$ cat config.mk
export PLATFORM = ihp-sg13g2
export DESIGN_NAME = pwm_key_ctrl_flat
export DESIGN_NICKNAME = d
export VERILOG_FILES = /design/src/rtl/pwm_pkg.sv /design/src/rtl/pwm_key_ctrl_if.sv /design/src/rtl/key_edge.sv /design/src/rtl/pwm_key_ctrl.sv /design/src/flat_wrapper.sv
export SDC_FILE = /design/constraint.sdc
export NUM_CORES = 1
export LEC_CHECK = 0
export ABC_CLOCK_PERIOD_IN_PS = 2400
export BUFFER_PORTS_ARGS = -buffer_cell sg13g2_buf_2
export CORE_MARGIN = 30
export CORE_UTILIZATION = 61
export CTS_CLUSTER_DIAMETER = 100
export CTS_CLUSTER_SIZE = 7
export DETAILED_ROUTE_END_ITERATION = 7
export PLACE_DENSITY = 0.83
export SETUP_SLACK_MARGIN = 0.5
export SLEW_MARGIN = 40
export SYNTH_ARGS = -nofsm -noshare
export SYNTH_HDL_FRONTEND = slang
export SYNTH_SLANG_ARGS = --single-unit
$ cat constraint.sdc
create_clock -name clock -period 2.4 [get_ports clock]
set_clock_uncertainty 0.1 [all_clocks]
set_input_delay 0.48 -clock clock [delete_from_list [all_inputs] [get_ports clock]]
set_output_delay 0.48 -clock clock [all_outputs]
set_load 0.02 [all_outputs]
$ cat src/rtl/pwm_pkg.sv
`default_nettype none
// ============================================================================
//  Module      : pwm_pkg
//  Description : Shared constants for the PWM key controller: repeat FSM
//                state encoding, key bit indices and default parameters.
//  Revision    : 1.0 - initial release
// ============================================================================
package pwm_pkg;

    // Auto-repeat FSM state encoding
    localparam logic [1:0] c_ST_IDLE = 2'd0;
    localparam logic [1:0] c_ST_HOLD = 2'd1;
    localparam logic [1:0] c_ST_RPT  = 2'd2;

    // Bit positions inside key_n
    localparam int c_KEY_INC   = 0;
    localparam int c_KEY_DEC   = 1;
    localparam int c_KEY_SEL   = 2;
    localparam int c_KEY_APPLY = 3;

    // Default parameter values (timings assume a 50 MHz clock)
    localparam logic [24:0] c_REPEAT_DLY_DEF = 25'd24999999;
    localparam logic [24:0] c_REPEAT_PER_DEF = 25'd4999999;
    localparam logic [7:0]  c_DUTY_MAX_DEF   = 8'd250;
    localparam logic [5:0]  c_DEAD_MAX_DEF   = 6'd63;
    localparam logic [7:0]  c_DUTY_RST_DEF   = 8'd125;
    localparam logic [5:0]  c_DEAD_RST_DEF   = 6'd10;

endpackage
`default_nettype wire

$ cat src/rtl/pwm_key_ctrl_if.sv
`default_nettype none
// ============================================================================
//  Module      : pwm_key_ctrl_if
//  Description : Key / PWM-control signal bundle of the PWM key controller.
//                slave = controller side, master = driver/observer side.
//  Revision    : 1.0 - initial release
// ============================================================================
interface pwm_key_ctrl_if;

    logic [3:0] key_n;
    logic       period_end;
    logic [7:0] duty;
    logic [5:0] dead;
    logic       sel;
    logic [7:0] disp_val;
    logic       pending;
    logic       upd;

    modport master (
        output key_n, period_end,
        input  duty, dead, sel, disp_val, pending, upd
    );

    modport slave (
        input  key_n, period_end,
        output duty, dead, sel, disp_val, pending, upd
    );

endinterface
`default_nettype wire

$ cat src/rtl/key_edge.sv
`default_nettype none
// ============================================================================
//  Module      : key_edge
//  Description : 4-bit falling-edge (press) detector on active-low keys with
//                a registered previous value. Detection is held off for the
//                first cycle after reset so keys already down at reset
//                release must be released and pressed again.
//  Revision    : 1.0 - initial release
// ============================================================================
module key_edge (
    input  wire logic       clock,
    input  wire logic       reset,
    input  wire logic [3:0] i_key_n,
    output logic      [3:0] o_press
);

    logic [3:0] r_prev;
    logic       r_armed;

    // Track previous key levels; arm detection one cycle after reset
    always_ff @(posedge clock) begin
        if (reset) begin
            r_prev  <= 4'hF;
            r_armed <= 1'b0;
        end else begin
            r_prev  <= i_key_n;
            r_armed <= 1'b1;
        end
    end

    assign o_press = r_armed ? (r_prev & ~i_key_n) : 4'h0;

endmodule
`default_nettype wire

$ cat src/rtl/pwm_key_ctrl.sv
`default_nettype none
// ============================================================================
//  Module      : pwm_key_ctrl
//  Description : Key-driven editor for PWM duty and dead time. INC/DEC edit a
//                shadow register with press-and-hold auto-repeat, SEL picks
//                the target, APPLY copies the shadows into the active
//                registers at the next PWM period boundary.
//  Revision    : 1.0 - initial release
// ============================================================================
module pwm_key_ctrl
    import pwm_pkg::*;
#(
    parameter logic [24:0] REPEAT_DLY = c_REPEAT_DLY_DEF,
    parameter logic [24:0] REPEAT_PER = c_REPEAT_PER_DEF,
    parameter logic [7:0]  DUTY_MAX   = c_DUTY_MAX_DEF,
    parameter logic [5:0]  DEAD_MAX   = c_DEAD_MAX_DEF,
    parameter logic [7:0]  DUTY_RST   = c_DUTY_RST_DEF,
    parameter logic [5:0]  DEAD_RST   = c_DEAD_RST_DEF
) (
    input  wire logic       clock,
    input  wire logic       reset,
    pwm_key_ctrl_if.slave   ctrl
);

    logic [3:0]  w_press;
    logic        w_apply_ev;
    logic        w_sel_ev;
    logic        w_inc_ev;
    logic        w_dec_ev;

    logic [1:0]  r_state;
    logic [1:0]  w_state_nxt;
    logic [24:0] r_timer;
    logic [24:0] w_timer_nxt;
    logic [24:0] w_timer_inc;
    logic        r_dir;          // 0 = INC held, 1 = DEC held
    logic        w_dir_nxt;
    logic        w_step;
    logic        w_held_up;

    logic [7:0]  r_sh_duty;
    logic [5:0]  r_sh_dead;
    logic [7:0]  w_sh_duty_nxt;
    logic [5:0]  w_sh_dead_nxt;
    logic        r_sel;
    logic [7:0]  r_disp;

    logic [7:0]  r_duty;
    logic [5:0]  r_dead;
    logic        r_pending;
    logic        w_load;
    logic        r_load_q;
    logic        r_upd;

    key_edge u_key_edge (
        .clock   (clock),
        .reset   (reset),
        .i_key_n (ctrl.key_n),
        .o_press (w_press)
    );

    // Priority resolution of simultaneous presses: APPLY > SEL > INC > DEC
    always_comb begin
        w_apply_ev = w_press[c_KEY_APPLY];
        w_sel_ev   = w_press[c_KEY_SEL] & ~w_press[c_KEY_APPLY];
        w_inc_ev   = w_press[c_KEY_INC] & ~w_press[c_KEY_SEL] & ~w_press[c_KEY_APPLY];
        w_dec_ev   = w_press[c_KEY_DEC] & ~w_press[c_KEY_INC] & ~w_press[c_KEY_SEL]
                   & ~w_press[c_KEY_APPLY];
    end

    assign w_timer_inc = r_timer + 25'd1;
    assign w_held_up   = r_dir ? ctrl.key_n[c_KEY_DEC] : ctrl.key_n[c_KEY_INC];

    // Auto-repeat FSM: one step on the press, one after the hold delay,
    // then one per repeat period until the held key is released
    always_comb begin
        w_state_nxt = r_state;
        w_timer_nxt = r_timer;
        w_dir_nxt   = r_dir;
        w_step      = 1'b0;
        case (r_state)
            c_ST_IDLE: begin
                if (w_inc_ev || w_dec_ev) begin
                    w_state_nxt = c_ST_HOLD;
                    w_timer_nxt = 25'd0;
                    w_dir_nxt   = w_dec_ev;
                    w_step      = 1'b1;
                end
            end
            c_ST_HOLD, c_ST_RPT: begin
                if (w_held_up || w_press[c_KEY_SEL] || w_press[c_KEY_APPLY]) begin
                    w_state_nxt = c_ST_IDLE;
                    w_timer_nxt = 25'd0;
                end else if (w_timer_inc == ((r_state == c_ST_HOLD) ? REPEAT_DLY : REPEAT_PER)) begin
                    w_state_nxt = c_ST_RPT;
                    w_timer_nxt = 25'd0;
                    w_step      = 1'b1;
                end else begin
                    w_timer_nxt = w_timer_inc;
                end
            end
            default: begin
                w_state_nxt = c_ST_IDLE;
                w_timer_nxt = 25'd0;
            end
        endcase
    end

    // Saturating step of the selected shadow register
    always_comb begin
        w_sh_duty_nxt = r_sh_duty;
        w_sh_dead_nxt = r_sh_dead;
        if (w_step) begin
            if (!r_sel) begin
                if (w_dir_nxt) begin
                    if (r_sh_duty != 8'd0) w_sh_duty_nxt = r_sh_duty - 8'd1;
                end else if (r_sh_duty < DUTY_MAX) begin
                    w_sh_duty_nxt = r_sh_duty + 8'd1;
                end
            end else begin
                if (w_dir_nxt) begin
                    if (r_sh_dead != 6'd0) w_sh_dead_nxt = r_sh_dead - 6'd1;
                end else if (r_sh_dead < DEAD_MAX) begin
                    w_sh_dead_nxt = r_sh_dead + 6'd1;
                end
            end
        end
    end

    // FSM state, repeat timer and held-key direction
    always_ff @(posedge clock) begin
        if (reset) begin
            r_state <= c_ST_IDLE;
            r_timer <= 25'd0;
            r_dir   <= 1'b0;
        end else begin
            r_state <= w_state_nxt;
            r_timer <= w_timer_nxt;
            r_dir   <= w_dir_nxt;
        end
    end

    // Shadow registers, edit target and the registered display value
    always_ff @(posedge clock) begin
        if (reset) begin
            r_sh_duty <= DUTY_RST;
            r_sh_dead <= DEAD_RST;
            r_sel     <= 1'b0;
            r_disp    <= DUTY_RST;
        end else begin
            r_sh_duty <= w_sh_duty_nxt;
            r_sh_dead <= w_sh_dead_nxt;
            if (w_sel_ev) r_sel <= ~r_sel;
            r_disp    <= r_sel ? {2'b00, r_sh_dead} : r_sh_duty;
        end
    end

    assign w_load = r_pending & ctrl.period_end;

    // Deferred apply: shadows move to the active registers at period end;
    // upd follows the load by one cycle
    always_ff @(posedge clock) begin
        if (reset) begin
            r_duty    <= DUTY_RST;
            r_dead    <= DEAD_RST;
            r_pending <= 1'b0;
            r_load_q  <= 1'b0;
            r_upd     <= 1'b0;
        end else begin
            r_load_q <= w_load;
            r_upd    <= r_load_q;
            if (w_load) begin
                r_duty    <= r_sh_duty;
                r_dead    <= r_sh_dead;
                r_pending <= 1'b0;
            end else if (w_apply_ev) begin
                r_pending <= 1'b1;
            end
        end
    end

    assign ctrl.duty     = r_duty;
    assign ctrl.dead     = r_dead;
    assign ctrl.sel      = r_sel;
    assign ctrl.disp_val = r_disp;
    assign ctrl.pending  = r_pending;
    assign ctrl.upd      = r_upd;

endmodule
`default_nettype wire

$ cat src/flat_wrapper.sv
// flat-port wrapper written by rule: the top's interface ports become plain ports
module pwm_key_ctrl_flat import pwm_pkg::*;
#(
    parameter logic [24:0] REPEAT_DLY = c_REPEAT_DLY_DEF,
    parameter logic [24:0] REPEAT_PER = c_REPEAT_PER_DEF,
    parameter logic [7:0]  DUTY_MAX   = c_DUTY_MAX_DEF,
    parameter logic [5:0]  DEAD_MAX   = c_DEAD_MAX_DEF,
    parameter logic [7:0]  DUTY_RST   = c_DUTY_RST_DEF,
    parameter logic [5:0]  DEAD_RST   = c_DEAD_RST_DEF
)
  (clock, reset, ctrl_key_n, ctrl_period_end, ctrl_duty, ctrl_dead, ctrl_sel, ctrl_disp_val, ctrl_pending, ctrl_upd);
  pwm_key_ctrl_if ctrl_i ();
  input  wire logic clock;
  input  wire logic reset;
  input wire logic [$bits(ctrl_i.key_n)-1:0] ctrl_key_n;
  input wire logic [$bits(ctrl_i.period_end)-1:0] ctrl_period_end;
  output wire logic [$bits(ctrl_i.duty)-1:0] ctrl_duty;
  output wire logic [$bits(ctrl_i.dead)-1:0] ctrl_dead;
  output wire logic [$bits(ctrl_i.sel)-1:0] ctrl_sel;
  output wire logic [$bits(ctrl_i.disp_val)-1:0] ctrl_disp_val;
  output wire logic [$bits(ctrl_i.pending)-1:0] ctrl_pending;
  output wire logic [$bits(ctrl_i.upd)-1:0] ctrl_upd;
  assign ctrl_i.key_n = ctrl_key_n;
  assign ctrl_i.period_end = ctrl_period_end;
  assign ctrl_duty = ctrl_i.duty;
  assign ctrl_dead = ctrl_i.dead;
  assign ctrl_sel = ctrl_i.sel;
  assign ctrl_disp_val = ctrl_i.disp_val;
  assign ctrl_pending = ctrl_i.pending;
  assign ctrl_upd = ctrl_i.upd;
  pwm_key_ctrl #(.REPEAT_DLY(REPEAT_DLY), .REPEAT_PER(REPEAT_PER), .DUTY_MAX(DUTY_MAX), .DEAD_MAX(DEAD_MAX), .DUTY_RST(DUTY_RST), .DEAD_RST(DEAD_RST)) u_core (.clock(clock), .reset(reset), .ctrl(ctrl_i));
endmodule
$ cat ihp-sg13g2_excerpts/config.mk
# From ihp-sg13g2/config.mk (excerpt)
# A value set with ?= is a default, which the design's own settings replace.
export DONT_USE_CELLS += \
sg13g2_lgcp_1 \
sg13g2_sighold \
sg13g2_slgcp_1 \
sg13g2_dfrbp_2
export CORE_MARGIN ?= 17.5
export PLACE_DENSITY ?= 0.65
export MIN_ROUTING_LAYER    ?= Metal2
export MAX_ROUTING_LAYER    ?= Metal5
$ cat ihp-sg13g2_excerpts/tech.lef
# From ihp-sg13g2/lef/sg13g2_tech.lef (excerpt)
LAYER Metal2
  TYPE ROUTING ;
  DIRECTION VERTICAL ;
  PITCH 0.48 ;
  WIDTH 0.20 ;
END Metal2
LAYER Metal3
  TYPE ROUTING ;
  DIRECTION HORIZONTAL ;
  PITCH 0.42 ;
  WIDTH 0.20 ;
END Metal3
LAYER Metal4
  TYPE ROUTING ;
  DIRECTION VERTICAL ;
  PITCH 0.48 ;
  WIDTH 0.20 ;
END Metal4
LAYER Metal5
  TYPE ROUTING ;
  DIRECTION HORIZONTAL ;
  PITCH 0.42 ;
  WIDTH 0.20 ;
END Metal5
# From ihp-sg13g2/lef/sg13g2_stdcell.lef (excerpt)
SITE CoreSite
  CLASS CORE ;
  SIZE 0.48 BY 3.78 ;
END CoreSite
$ cat ihp-sg13g2_excerpts/setRC.tcl
# From ihp-sg13g2/setRC.tcl (excerpt)
# kohm/um and pF/um, for estimates until the routed wires are extracted.
set_layer_rc -layer Metal2 -resistance 2.53519E-03 -capacitance 1.69121E-04
set_layer_rc -layer Metal3 -resistance 1.54329E-03 -capacitance 1.82832E-04
set_layer_rc -layer Metal4 -resistance 6.31424E-04 -capacitance 1.66454E-04
set_layer_rc -layer Metal5 -resistance 6.84051E-04 -capacitance 8.57431E-05
set_wire_rc -signal -resistance 2.07259E-03 -capacitance 1.73072E-04
set_wire_rc -clock -resistance 2.48603E-03 -capacitance 1.44812E-04
$ cat ihp-sg13g2_excerpts/cells.lib
/* An excerpt, not the whole library; the values are those that the flow read. It holds, for a
   selection of cell families, the type with the most total area after synthesis of run 1. It also
   covers part of the worst setup path after synthesis of run 1. Some of that path's arcs have their
   delay table, with only the index points near the path's slews and loads. Where several tables fit
   an arc's edges, the slowest sets its delay; tables that set no delay on this path are left out.
   The other tables are samples, cut to their first index points. Everything else is left out. */
/* ihp-sg13g2/lib/sg13g2_stdcell_typ_1p20V_25C.lib */
library (sg13g2_stdcell_typ_1p20V_25C) {
  delay_model : table_lookup;
  capacitive_load_unit (1,pf);
  leakage_power_unit : "1pW";
  time_unit : "1ns";
  voltage_unit : "1V";
  input_threshold_pct_fall : 50;
  input_threshold_pct_rise : 50;
  nom_temperature : 25;
  nom_voltage : 1.2;
  output_threshold_pct_fall : 50;
  output_threshold_pct_rise : 50;
  slew_lower_threshold_pct_fall : 20;
  slew_lower_threshold_pct_rise : 20;
  slew_upper_threshold_pct_fall : 80;
  slew_upper_threshold_pct_rise : 80;
  operating_conditions (sg13g2_stdcell_typ_1p20V_25C) {
    process : 1;
    temperature : 25;
    voltage : 1.2;
  }
  lu_table_template (TIMING_DELAY_7x7ds1) {
    variable_1 : input_net_transition;
    variable_2 : total_output_net_capacitance;
  }
  power_lut_template (passive_POWER_7x1ds1) {
    variable_1 : input_transition_time;
  }
  cell (sg13g2_buf_1) {
    area : 7.2576;
    cell_leakage_power : 110.317;
    pin (X) {
      direction : "output";
      function : "A";
      max_capacitance : 0.3;
    }
    pin (A) {
      direction : "input";
      capacitance : 0.00226339;
    }
  }
  cell (sg13g2_buf_2) {
    area : 9.072;
    pin (X) {
      direction : "output";
      function : "A";
      max_capacitance : 0.6;
      timing () {
        related_pin : "A";
        timing_sense : positive_unate;
        timing_type : combinational;
        cell_fall (TIMING_DELAY_7x7ds1) {
          index_1 ("0.0186, 0.0966");
          index_2 ("0.001, 0.0468");
          values ( \
            "0.0610477, 0.122568", \
            "0.0973287, 0.160149" \
          );
        }
      }
    }
    pin (A) {
      direction : "input";
      capacitance : 0.00261926;
    }
  }
  cell (sg13g2_dfrbpq_1) {
    area : 48.9888;
    cell_leakage_power : 510.516;
    pin (Q) {
      direction : "output";
      function : "IQ";
      max_capacitance : 0.3;
    }
    pin (CLK) {
      direction : "input";
      capacitance : 0.00276968;
      internal_power () {
        rise_power (passive_POWER_7x1ds1) {
          index_1 ("0.0186, 0.0966, 0.174");
          values ( \
            "0.0110468, 0.0106605, 0.0106869" \
          );
        }
      }
    }
    pin (D) {
      direction : "input";
      capacitance : 0.00141962;
    }
    pin (RESET_B) {
      direction : "input";
      capacitance : 0.00508666;
    }
    ff (IQ,IQN) {
      clear : "RESET_B'";
      clocked_on : "CLK";
      next_state : "D";
    }
  }
  cell (sg13g2_mux2_1) {
    area : 18.144;
    pin (X) {
      direction : "output";
      function : "(!S*A0)+(S*A1)";
      max_capacitance : 0.3;
      timing () {
        related_pin : "S";
        timing_sense : negative_unate;
        timing_type : combinational;
        when : "(A0 * !A1)";
        cell_fall (TIMING_DELAY_7x7ds1) {
          index_1 ("0.0186, 0.0966, 0.174");
          index_2 ("0.001, 0.0234");
          values ( \
            "0.138607, 0.204684", \
            "0.171992, 0.237997", \
            "0.193266, 0.259153" \
          );
        }
      }
    }
    pin (A0) {
      direction : "input";
      capacitance : 0.00278055;
    }
    pin (A1) {
      direction : "input";
      capacitance : 0.00288461;
    }
    pin (S) {
      direction : "input";
      capacitance : 0.00505031;
    }
  }
  cell (sg13g2_nand2_1) {
    area : 7.2576;
    cell_leakage_power : 81.2456;
    pin (Y) {
      direction : "output";
      function : "!(A*B)";
      max_capacitance : 0.3;
    }
    pin (A) {
      direction : "input";
      capacitance : 0.00288593;
    }
    pin (B) {
      direction : "input";
      capacitance : 0.00297812;
    }
  }
  cell (sg13g2_nand2b_1) {
    area : 9.072;
    pin (Y) {
      direction : "output";
      function : "!(!A_N*B)";
      max_capacitance : 0.3;
      timing () {
        related_pin : "A_N";
        timing_sense : positive_unate;
        timing_type : combinational;
        cell_rise (TIMING_DELAY_7x7ds1) {
          index_1 ("0.0186, 0.0966");
          index_2 ("0.001, 0.0234");
          values ( \
            "0.0520899, 0.117563", \
            "0.0854411, 0.151485" \
          );
        }
      }
    }
    pin (A_N) {
      direction : "input";
      capacitance : 0.00224218;
    }
    pin (B) {
      direction : "input";
      capacitance : 0.00302537;
    }
  }
  cell (sg13g2_nor2_1) {
    area : 7.2576;
    cell_leakage_power : 82.9235;
    pin (Y) {
      direction : "output";
      function : "!(A+B)";
      max_capacitance : 0.3;
    }
    pin (A) {
      direction : "input";
      capacitance : 0.00304068;
    }
    pin (B) {
      direction : "input";
      capacitance : 0.00291906;
    }
  }
  cell (sg13g2_nor3_2) {
    area : 16.3296;
    pin (Y) {
      direction : "output";
      function : "!(A+B+C)";
      max_capacitance : 0.6;
      timing () {
        related_pin : "B";
        timing_sense : negative_unate;
        timing_type : combinational;
        cell_rise (TIMING_DELAY_7x7ds1) {
          index_1 ("0.0186, 0.0966");
          index_2 ("0.001, 0.0468");
          values ( \
            "0.0646975, 0.269395", \
            "0.0892436, 0.298488" \
          );
        }
      }
    }
    pin (A) {
      direction : "input";
      capacitance : 0.00575969;
    }
    pin (B) {
      direction : "input";
      capacitance : 0.0057518;
    }
    pin (C) {
      direction : "input";
      capacitance : 0.00557185;
    }
  }
  cell (sg13g2_o21ai_1) {
    area : 9.072;
    cell_leakage_power : 126.64;
    pin (Y) {
      direction : "output";
      function : "!((A1+A2)*B1)";
      max_capacitance : 0.3;
      timing () {
        related_pin : "A1";
        timing_sense : negative_unate;
        timing_type : combinational;
        cell_rise (TIMING_DELAY_7x7ds1) {
          index_1 ("0.0966, 0.174, 0.3294");
          index_2 ("0.001, 0.0234");
          values ( \
            "0.0953483, 0.256032", \
            "0.113884, 0.283765", \
            "0.14018, 0.334521" \
          );
        }
      }
    }
    pin (A1) {
      direction : "input";
      capacitance : 0.00337155;
    }
    pin (A2) {
      direction : "input";
      capacitance : 0.0033406;
    }
    pin (B1) {
      direction : "input";
      capacitance : 0.00320963;
    }
  }
}
# == Word level (Yosys, flattened, before mapping) ==
# Index checks and enable logic that the tools add are counted.
# Widths: inputs -> output; s select.
# classes
add_sub_neg,5
order_cmp,2
eq_ne,7
n_mux,25
n_bitwise,13
n_reduce_logical,14
# op_table
op,count
$mux 25,4
$pmux 25 s2,1
$add 25x1->25 const B,1
$eq 25x25->1,1
$mux 8,3
$mux 6,3
$add 8x1->8 const B,1
$lt 8x8->1 const B,1
$reduce_and 4->1,2
$reduce_bool 8->1,1
$sub 8x1->8 const B,1
$and 1x1->1,7
$mux 1,7
$mux 7,1
$add 6x1->6 const B,1
$lt 6x6->1 const B,1
$mux 2,3
$reduce_bool 6->1,1
$reduce_or 2->1,3
$sub 6x1->6 const B,1
$and 4x4->4,1
$mux 4,1
$ne 2x2->1 const B,2
$not 1->1,4
other kinds (11),14
# word_totals
regBits,73
input_bits,7
output_inout_bits,25
wordCells,81

# == Depth between registers and ports, before layout ==
# Gate-level depths: netlist of run 1.
# depth
depth_word,12
ltp_mapped,14
ltp_nobuf,8

# == Modules after synthesis ==
# From an unflattened synthesis of run 1, not the netlist that was laid out.
# hier_totals
cells_unflattened,483
hier_area_um2,7475.2
# by_module_without_submodules
mod,instances,cells_each,area_per_inst_um2,seq_area_each_um2
pwm_key_ctrl,1,464,7115.9,3331.2
key_edge,1,19,359.3,244.9

# == Worst setup path after synthesis of run 1 ==
# OpenSTA, ideal clock, no wires.
# synth_path
path_kind,input-to-reg
startpoint,input ctrl_key_n[3]
endpoint,register u_core.r_sh_duty[7]
setup_time_ns,0.122
arrival_ns,1.635
t_required_ns,2.178
setup_slack_ns,0.543
path_stages,9
path_buffers,1
cell_sequence,nand2b_1 -> nand4_1 -> o21ai_1 -> nand2_2 -> nand4_1 -> nand3_1 -> buf_2 -> nor3_2 -> mux2_1
# synth_between
elab_chain_cells,10
elab_cells_between_ends,17
classes_between,1 x eq/ne; 7 x mux; 5 x bitwise; 4 x reduce/logical
# synth_lines
element,line,rtl
from (decl),flat_wrapper.sv:15,input wire logic [$bits(ctrl_i.key_n)-1:0] ctrl_key_n;
$not 4->4 *,key_edge.sv:31,assign o_press = r_armed ? (r_prev & ~i_key_n) : 4'h0;
$and 4x4->4 *,key_edge.sv:31,
$mux 4 *,key_edge.sv:31,
$not 1->1,"pwm_key_ctrl.sv:66, pwm_key_ctrl.sv:68",
$and 1x1->1 (on tied branches),"pwm_key_ctrl.sv:66, pwm_key_ctrl.sv:68",
$logic_or 1x1->1,pwm_key_ctrl.sv:83,if (w_inc_ev || w_dec_ev) begin
$mux 1,pwm_key_ctrl.sv:83,
$mux 1,pwm_key_ctrl.sv:81,case (r_state)
$ne 2x2->1 (no source line) or $reduce_bool 2->1 (tied branches),--,
$reduce_and 4->1 (no source line),--,
to (signal assigned),pwm_key_ctrl.sv:151,r_sh_duty <= w_sh_duty_nxt;
to (decl),pwm_key_ctrl.sv:41,logic [7:0] r_sh_duty;
# Every way passes the cells marked *; elsewhere a longest branch is shown, timed or not.
# A chain may end at the register's enable or synchronous reset.

# == Worst setup path after layout of run 1 ==
# layout_path
startpoint,register u_core.r_timer[4]
endpoint,register u_core.r_timer[3]
# layout_between
elab_chain_cells,5
# layout_lines
element,line,rtl
from (decl),pwm_key_ctrl.sv:33,logic [24:0] r_timer;
from (signal assigned),pwm_key_ctrl.sv:138,r_timer <= w_timer_nxt;
$add 25x1->25,pwm_key_ctrl.sv:71,assign w_timer_inc = r_timer + 25'd1;
$eq 25x25->1,pwm_key_ctrl.sv:94,end else if (w_timer_inc == ((r_state == c_ST_HOLD) ? REPEAT_DLY : REPEAT_PER)) begin
$mux 25,pwm_key_ctrl.sv:94,
$mux 25,pwm_key_ctrl.sv:91,if (w_held_up || w_press[c_KEY_SEL] || w_press[c_KEY_APPLY]) begin
$pmux 25 s2,pwm_key_ctrl.sv:81,
# Every way passes these cells.

# == The excerpt's cells in the synthesized netlist of run 1 ==
# synth_cell_usage
cell,count,area_um2
dfrbpq_1,73,3576.2
nand2_1,78,566.1
nor2_1,41,297.6
o21ai_1,31,281.2
buf_1,34,246.8
mux2_1,12,217.7
nor3_2,7,114.3
nand2b_1,8,72.6
buf_2,5,45.4
types not in the excerpt (25),227,2443.7
all cells,516,7861.5

# == Worst setup path after synthesis of run 1, arc by arc ==
# OpenSTA, ideal clock, no wires.
# synth_launch
path_kind,input-to-reg
input_arrival_ns,0.4800
# synth_arcs
cell,arc,edge_in_out,in_slew_ns,fanout,load_pF,arc_delay_ns
nand2b_1,A_N -> Y,rise -> rise,0.0000,3,0.0094,0.0686
nand4_1,C -> Y,rise -> fall,0.0533,3,0.0086,0.1513
o21ai_1,A1 -> Y,fall -> rise,0.1350,5,0.0167,0.2205
nand2_2,A -> Y,rise -> fall,0.2030,9,0.0298,0.1595
nand4_1,B -> Y,fall -> rise,0.1268,1,0.0031,0.0742
nand3_1,B -> Y,rise -> fall,0.0530,1,0.0026,0.0746
buf_2,A -> X,fall -> fall,0.0563,9,0.0454,0.1388
nor3_2,B -> Y,fall -> rise,0.0802,1,0.0051,0.1027
mux2_1,S -> X,rise -> fall,0.0768,1,0.0014,0.1648
# synth_capture
arrival_ns,1.6349
t_required_ns,2.1782
setup_slack_ns,0.5433

==> impl_metrics.ini, run 1 <==
[critical_path]
critPathRequiredTime_ns = 2.51
crit_path_max_fanout = 8
path_cells = and3_1 -> buf_1 -> nand3_1 -> mux2_1 -> nand4_1 -> and3_2 -> a21o_2 -> buf_4 -> nor4_1 -> a21o_1
path_class = reg -> reg
end_kind = register
crit_path_start_kind = register
critPathSlowestCell = dfrbpq_1
slowest_delay_ns = 0.22
arrival_ns = 1.95

[finish]
multi_input_area_um2 = 3700
fin_area_um2 = 9020
area_growth_pct = 14.8
n_fill_cell = 595
utilization = 0.727
regArea_um2 = 3590
final_common_cell = nand2_1
fin_cells = 643
final_nets = 645
antenna_cells = 0
final_cell_mix = nand2_1 (77), tiehi (73), dfrbpq_1 (66), buf_1 (43), nor2_1 (40)
drive_above_1_share = 0.135

[yosys]
synth_ff_type = dfrbpq_1
synthTopCellsByArea = dfrbpq_1 (45%), nand2_1 (7.2%), nand3_1 (3.8%)
postSynthAreaPerCell_um2 = 15.2
ys_ff_latch = 73
synth_top_area_share = 0.455
syn_inst = 516
synthDistinctLibCells = 34
yosys_warnings = 1
yosys.area.top_type = dfrbpq_1
syn-cell-area_um2 = 7860
yosysSeqAreaShare = 0.455

[power]
seq_power_share = 0.622
p_sw_frac = 0.168
p_leak_nw = 254
clkPwrFrac = 0.321
p_per_area_nw_per_um2 = 290
p_sw_mw = 0.441
power.internal_mw = 2.18
combPwrFrac = 0.057
ir_drop_mv = 4.80
power_mw = 2.62

[sta]
slew_headroom = 0.863
report.final.slew_viol_count = 0
rsz0062_at_grt = no
drv_fanout = 1
min_period_ns = 1.83
setup_violations = 0
period_share = 0.764
finalHoldViolCount = 0
fmax_ghz = 0.545
worst_pin_slew_ns = 0.343
setup_tns_ns = 0
final.setup.worst_slack_ns = 0.566
hold_ws_ns = 0.168

[routing]
vias = 3824
wl_per_cell_um = 22.5
drt_iter0_drc = 262
wl_metal3_um = 6180
wl_metal4_um = 666
drc = 0
via_per_inst = 5.95
wl_metal2_um = 7630
drt-pass1-iter-count = 4
wl_um = 14500
drtAntennaViolNets = 0

[cts]
cts_root_buf = buf_4
clock-sinks = 73
cts_made_buffers = 17
cts_max_path_buffers = 2
htree_levels = 4
postCtsHoldBufs = 0
cts_tree = done
insertion_delay_ns = 0.34
clk_pin_slew_ns = 0.03

[floorplan]
die_w_um = 174
die_area_um2 = 30100
ios = 32
start_util = 0.633
row_count = 29
die_h_um = 174
n_tap_cell = 0
core_um2 = 12400

[global_route]
grt.total_usage = 0.0651
grt_pass1_vias = 3805
grt_pass1_wl_um = 23400
grt_overflow_total = 0
grt_max_degree = 17
grt_antenna_before_repair = 0

[place]
place_ws_ns = 0.214
gp_congestion = 0.493
port_buffers = 31
placed_area_um2 = 8380
placed_cells = 601
hpwl_um = 10800

[status]
violations = fanout limit
status = finished with violations

[flow_run]
drv_cap = 0

[worst_hold_path]
hold_path.class = reg -> reg
## Yosys cell counts (11+ instances only)
master	n
a21oi_1	23
buf_1	34
or2_1	11
nand3_1	33
nor2_1	41
o21ai_1	31
nand2_1	78
nor2b_1	15
nand4_1	16
dfrbpq_1	73
a21o_1	15
and2_1	15
mux2_1	12
inv_1	17
nor4_1	15
## worst max-delay path: cells and delay by family, from the launching register on
family	cells	cell delay, ns
AO/OA/AOI/OAI	2	0.32
buffers and inverters	2	0.20
flip-flops	1	0.22
multiplexers	1	0.17
AND/OR/NAND/NOR	5	0.71
## flip-flops by register name, indices dropped and copies added, names as in the netlist
register,cells
u_core.ctrl.dead,6
u_core.ctrl.disp_val,8
u_core.ctrl.duty,8
u_core.ctrl.pending,1
u_core.ctrl.sel,1
u_core.ctrl.upd,1
u_core.r_dir,1
u_core.r_load_q,1
u_core.r_sh_dead,6
u_core.r_sh_duty,8
u_core.r_state,2
u_core.r_timer,25
u_core.u_key_edge.r_armed,1
u_core.u_key_edge.r_prev,4
## path summary, 6_finish.rpt
path,slack (ns),from,endpoint,cells past startpoint
min,0.17,u_core.r_load_q$_SDFF_PP0_,u_core.ctrl.upd$_SDFF_PP0_,1
max,0.57,u_core.r_timer[4]$_SDFFE_PP0P_,u_core.r_timer[3]$_SDFFE_PP0P_,10
min reg2reg,0.17,u_core.r_load_q$_SDFF_PP0_,u_core.ctrl.upd$_SDFF_PP0_,1
max reg2reg,0.57,u_core.r_timer[4]$_SDFFE_PP0P_,u_core.r_timer[3]$_SDFFE_PP0P_,10
## cell families after synthesis
group                  count (synthesis)  synth area share
XOR/XNOR                              10            0.0185
multiplexers                          12            0.0277
AO/OA/AOI/OAI                         82             0.107
buffers and inverters                 68            0.0792
other                                  1          0.000923
flip-flops                            73             0.455
AND/OR/NAND/NOR                      270             0.312
## power by group through the flow
stage / sequential (mW) / combinational [mW] / clock (mW)
after floorplan: 1.65 / 0.102 / 0
after global placement: 1.64 / 0.137 / 0
after detailed placement: 1.65 / 0.140 / 0
after CTS: 1.63 / 0.142 / 0.860
after global routing: 1.63 / 0.166 / 0.907
final: 1.63 / 0.148 / 0.842
## metal layers
| layer | track usage | up-vias | share of wire |
|---|---|---|---|
| Metal4 | 0.000145 | 0 | 0.046 |
| Metal3 | 0.102 | 134 | 0.43 |
| Metal2 | 0.165 | 1706 | 0.53 |
| Metal1 | - | 1984 | - |
| Metal5 | 0 | - | 0 |
## cell type report
cell class / instances / share of cell area
Inverter: 17 / 0.0103
Multi-Input combinational cell: 374 / 0.410
Sequential cell: 73 / 0.398
Clock buffer: 17 / 0.0434
Timing Repair Buffer: 82 / 0.0760
Clock inverter: 7 / 0.00422
Tie cell: 73 / 0.0587
## what timing repair did
item	in CTS	in global routing
gates resized for setup	9	17
endpoints found under the setup margin	29	29
setup buffers	3	15
pin swaps	1	11
Power figures use the tool's default switching activity.
==> inputs of run 2 (changes only) <==
ABC_CLOCK_PERIOD_IN_PS = 1700   (was 2400)
clock period = 1.7 ns   (was 2.4 ns; I/O delays follow)
==> impl_metrics.ini, run 2 (same netlist as run 1, synthesis figures left out) <==
[worst_hold_path]
min_path_cells = 2
min_to = u_core.u_key_edge.r_prev[0]$_SDFF_PP1_
hp-start = ctrl_key_n[0]
hold_path.class = in -> reg

[place]
hpwl_um = 11200
port_buffers = 31
gp_congestion = 0.497
placed_area_um2 = 8930

[finish]
antenna_cells = 0
regMostFlops = u_core.r_timer
area_growth_pct = 25.3
fin_area_um2 = 9850
final_common_cell = buf_1
largest_register_ffs = 25
final_nets = 715
n_fill_cell = 486
drive_above_1_share = 0.180
final_cell_mix = buf_1 (92), nand2_1 (75), tiehi (73), dfrbpq_1 (68), buf_2 (50)

[sta]
setup_violations = 33
finalHoldViolCount = 0
slew_headroom = 0.889
final.setup.worst_slack_ns = -0.107
setup_tns_ns = -2.06
fmax_ghz = 0.553
worst_pin_slew_ns = 0.279
drv_fanout = 1
rsz0062_at_grt = yes
report.final.slew_viol_count = 0
period_share = 1.06
min_period_ns = 1.81

[critical_path]
critPathSlowestCell = a21o_2
crit_path_max_fanout = 7
crit_path_start_kind = register
path_cells = and3_2 -> nand4_1 -> buf_2 -> o21ai_1 -> a221oi_1 -> and3_2 -> a21o_2 -> buf_8 -> buf_1 -> o21ai_1 -> a21o_1
slowest_delay_ns = 0.21
critPathRequiredTime_ns = 1.82
end_kind = register
path_buf_inv = 3
reg2reg_from = u_core.r_timer[0]$_SDFFE_PP0P_
reg2reg_depth = 11
reg2reg_to = u_core.r_timer[3]$_SDFFE_PP0P_
crit_family = compound AO/OA/AOI/OAI gates
r2r_setup_slack_ns = -0.11
arrival_ns = 1.92
path_class = reg -> reg

[floorplan]
die_area_um2 = 30100
n_tap_cell = 0
ios = 32
core_um2 = 12400
die_w_um = 174
start_util = 0.633
row_count = 29
die_h_um = 174

[global_route]
grt_pass1_vias = 4010
grt_max_degree = 17
grt_antenna_before_repair = 0
grt_overflow_total = 0
grt.total_usage = 0.0692
grt_pass1_wl_um = 24900

[power]
seq_power_share = 0.616
power_mw = 3.74
power.internal_mw = 3.10
p_per_area_nw_per_um2 = 380
ir_drop_mv = 8.81
clkPwrFrac = 0.320
p_sw_frac = 0.172
p_leak_nw = 229
combPwrFrac = 0.064
p_sw_mw = 0.643

[cts]
cts_made_buffers = 17
clock-sinks = 73
clk_pin_slew_ns = 0.03
postCtsHoldBufs = 0
cts_root_buf = buf_4
cts_tree = done
htree_levels = 4
insertion_delay_ns = 0.34
cts_max_path_buffers = 2

[routing]
drc = 0
wl_metal2_um = 8320
wl_per_cell_um = 22.1
wl_um = 15800
vias = 4123
drt_iter0_drc = 351
wl_metal4_um = 776
via_per_inst = 5.78
wl_metal3_um = 6650
drt-pass1-iter-count = 4
route.top_layer_used = Metal5
drtAntennaViolNets = 0

[status]
violations = fanout limit, setup timing
status = finished with violations

[flow_run]
drv_cap = 0
## run 2: metal layers
| layer | global-route usage | vias up |
|---|---|---|
| Metal2 | 0.181 | 1828 |
| Metal1 | - | 2126 |
| Metal4 | 0 | 2 |
| Metal5 | 0 | - |
| Metal3 | 0.105 | 167 |
## run 2: worst max-delay path by stage
stage	slack, ns	cells after the start	startpoint	endpoint
2_1_floorplan	-0.08	12	u_core.r_timer[0]$_SDFFE_PP0P_	u_core.r_sh_dead[3]$_SDFFE_PP1P_
5_1_grt	-0.19	11	u_core.r_timer[0]$_SDFFE_PP0P_	u_core.r_sh_dead[5]$_SDFFE_PP0P_
3_5_place_dp	-0.11	11	ctrl_key_n[2]	u_core.r_sh_duty[5]$_SDFFE_PP1P_
6_report	-0.11	11	u_core.r_timer[0]$_SDFFE_PP0P_	u_core.r_timer[3]$_SDFFE_PP0P_
3_3_place_gp	-0.04	11	ctrl_key_n[2]	u_core.r_sh_duty[4]$_SDFFE_PP1P_
4_1_cts	-0.05	10	u_core.r_timer[4]$_SDFFE_PP0P_	u_core.r_timer[13]$_SDFFE_PP0P_
## run 2: layout make-up
type	instances	area, um2	share of cell area
Clock buffer	17	392	0.0398
Clock inverter	7	38.1	0.00387
Inverter	17	92.5	0.00939
Multi-Input combinational cell	374	3840	0.390
Sequential cell	73	3590	0.364
Tie cell	73	530	0.0538
Timing Repair Buffer	152	1370	0.139
## run 2: repair_timing
action,CTS,global route
resized for setup,34,21
setup endpoints to repair,42,43
pin swaps,26,27
setup buffers,18,10
## run 2: stage by stage
step                cells  hold slack (ns)  utilization  setup slack, ns
finish                713            0.104        0.793           -0.107
global route          713           0.0807        0.793           -0.191
CTS                   703           0.0909        0.778          -0.0527
detailed placement    661            0.167        0.719           -0.106
global placement      661            0.153        0.719          -0.0395
floorplan             588            0.146            -          -0.0836
## run 2: worst register-to-register path: stages, from the launching register on
cell,delay [ns]
dfrbpq_2,0.19
and3_2,0.16
nand4_1,0.14
buf_2,0.14
o21ai_1,0.14
a221oi_1,0.11
and3_2,0.14
a21o_2,0.21
buf_8,0.11
buf_1,0.07
o21ai_1,0.08
a21o_1,0.11
## run 2: power groups by stage
stage	sequential, mW	combinational, mW	clock, mW
3_5_place_dp	2.32	0.212	0
4_1_cts	2.30	0.224	1.21
3_3_place_gp	2.32	0.206	0
6_report	2.30	0.239	1.20
5_1_grt	2.30	0.263	1.29
2_1_floorplan	2.33	0.150	0
==> inputs of run 3 (changes only) <==
CORE_UTILIZATION = 60   (was 61)
PLACE_DENSITY = 0.82   (was 0.83)
SYNTH_HIERARCHICAL = 1   (was default)
==> impl_metrics.ini, run 3 <==
[status]
status = finished with violations
violations = fanout limit, setup timing

[yosys]
postSynthAreaPerCell_um2 = 15.5
ys_ff_latch = 73
yosys-top-cells-count = dfrbpq_1 (73), nand2_1 (70), o21ai_1 (39), a21oi_1 (38)
yosysSeqAreaShare = 0.478
synth_top_area_share = 0.478
synth_comb_area_leader = simple AND/OR/NAND/NOR gates
syn-cell-area_um2 = 7480
synthMuxAreaShare = 0.0124
yosys_warnings = 5
syn_inst = 483
yosys.area.top_type = dfrbpq_1
synthTopCellsByArea = dfrbpq_1 (48%), nand2_1 (6.8%), o21ai_1 (4.7%)
synth_compound_area_frac = 0.133
synth_most_common_cell = dfrbpq_1
synthSimpleGateAreaFrac = 0.278
synth_ff_type = dfrbpq_1
synthDistinctLibCells = 37
synth_xor_area_frac = 0.0252

[sta]
worst_pin_slew_ns = 0.243
hold_ws_ns = 0.0840
setup_violations = 36
slew_headroom = 0.903
fmax_ghz = 0.485
min_period_ns = 2.06
report.final.slew_viol_count = 0
finalHoldViolCount = 0
rsz0062_at_grt = yes
period_share = 1.21
setup_tns_ns = -10.27
drv_fanout = 1
final.setup.worst_slack_ns = -0.364

[floorplan]
ios = 32
core_um2 = 12200
n_tap_cell = 0
die_area_um2 = 29500
row_count = 29
start_util = 0.612
die_h_um = 172
die_w_um = 172

[finish]
area_growth_pct = 33.5
regMostFlops = u_core/r_timer
final_nets = 737
antenna_cells = 0
drive_above_1_share = 0.196
largest_register_ffs = 25
final_cell_mix = buf_1 (131), tiehi (73), nand2_1 (68), dfrbpq_1 (64), buf_2 (53)
fin_cells = 735
utilization = 0.817
final_common_cell = buf_1

[flow_run]
drv_cap = 0

[critical_path]
path_cells = nand4_1 -> buf_2 -> nor4_2 -> buf_2 -> xnor2_1 -> nor4_2 -> buf_2 -> and4_1 -> a21o_2 -> buf_8 -> nand3_1 -> a21oi_2
path_class = reg -> reg
critPathLaunch = u_core/r_timer[9]$_SDFFE_PP0P_
crit_path_start_kind = register
critPathSlowestCell = nor4_2
reg2reg_from = u_core/r_timer[9]$_SDFFE_PP0P_
arrival_ns = 2.18
crit_path_max_fanout = 8
critPathMostFrequentCell = buf_2
end_kind = register
critPathRequiredTime_ns = 1.82
slowest_delay_ns = 0.22

[routing]
wl_um = 18300
via_per_inst = 6.16
vias = 4525
drt-pass1-iter-count = 4
drt_iter0_drc = 434
drc = 0
wl_per_cell_um = 24.9
drtAntennaViolNets = 0

[power]
combPwrFrac = 0.086
p_leak_nw = 215
clkPwrFrac = 0.313
seq_power_share = 0.602
power_mw = 3.86
p_per_area_nw_per_um2 = 387
p_sw_frac = 0.183
p_sw_mw = 0.704
power.internal_mw = 3.16
ir_drop_mv = 6.46

[place]
hpwl_um = 12200
port_buffers = 31
gp_congestion = 0.503
placed_cells = 665

[cts]
cts_root_buf = buf_4
postCtsHoldBufs = 0
cts_made_buffers = 17
clk_pin_slew_ns = 0.04
cts_max_path_buffers = 2
insertion_delay_ns = 0.34
htree_levels = 4
clock-sinks = 73
cts_tree = done

[global_route]
grt_antenna_before_repair = 0
use_metal2 = 0.206
grtUsagemetal3 = 0.119
grt.busiest_layer = Metal2
grtUsagemetal4 = 0.00185
grt_overflow_total = 0
grt.total_usage = 0.0793
grt_pass1_vias = 4044
grt_pass1_wl_um = 26400
grt_max_degree = 17

[worst_hold_path]
hp-start = ctrl_key_n[2]
hold_path.class = in -> reg
run 3: cells by family (layout without fill, tap and decap cells):
group                     Yosys count  count (layout)
AOI/OAI and AO/OA                 100             100
xor gates and xnor gates           13              13
buffers and inverters              62             243
DFF                                73              73
muxes                               5               5
other                               2              73
and+or+nand+nor                   228             228
run 3: worst paths after layout:
| check | endpoint | slack [ns] | depth (start not counted) |
|---|---|---|---|
| max | u_core/r_sh_duty[7]$_SDFFE_PP0P_ | -0.36 | 12 |
| min | u_core/u_key_edge/r_prev[2]$_SDFF_PP1_ | 0.08 | 2 |
| max reg2reg | u_core/r_sh_duty[7]$_SDFFE_PP0P_ | -0.36 | 12 |
| min reg2reg | u_core/ctrl.upd$_SDFF_PP0_ | 0.17 | 1 |
run 3: timing repair:
action | CTS | global route
setup buffers | 28 | 18
setup endpoints to repair | 42 | 42
resized for setup | 45 | 23
pin swaps | 34 | 30
run 3: cell type report:
cell class | count | area (um2)
multi-input combinational | 346 | 3550
inverter | 20 | 123
clock inverter | 7 | 38.1
timing repair buffer | 199 | 1760
sequential | 73 | 3590
clock buffer | 17 | 392
fill | 447 | 2230
tie | 73 | 530
run 3: worst max-delay path: cells and delay by family (launching register included):
| family | cells | cell delay, ns |
|---|---|---|
| xor+xnor | 1 | 0.10 |
| simple gates | 5 | 0.81 |
| buf+inv | 4 | 0.50 |
| compound gates | 2 | 0.23 |
| flops | 1 | 0.19 |
run 3: layer usage:
metal   wire length, um  part of all wire
Metal3             7550              0.41
Metal2             8740              0.48
Metal5               42            0.0023
Metal4             1950              0.11
run 3: power groups by stage:
stage	clock, mW	sequential, mW	combinational, mW
finish	1.21	2.32	0.331
global route	1.29	2.32	0.359
CTS	1.21	2.32	0.298
detailed placement	0	2.34	0.278
global placement	0	2.34	0.270
floorplan	0	2.35	0.170
run 3: through the flow:
step	instance area (um2)	setup WS, ns
finish	9980	-0.364
global route	9980	-0.498
CTS	9730	-0.225
detailed placement	8910	-0.284
global placement	8910	-0.228
floorplan	8110	-0.161
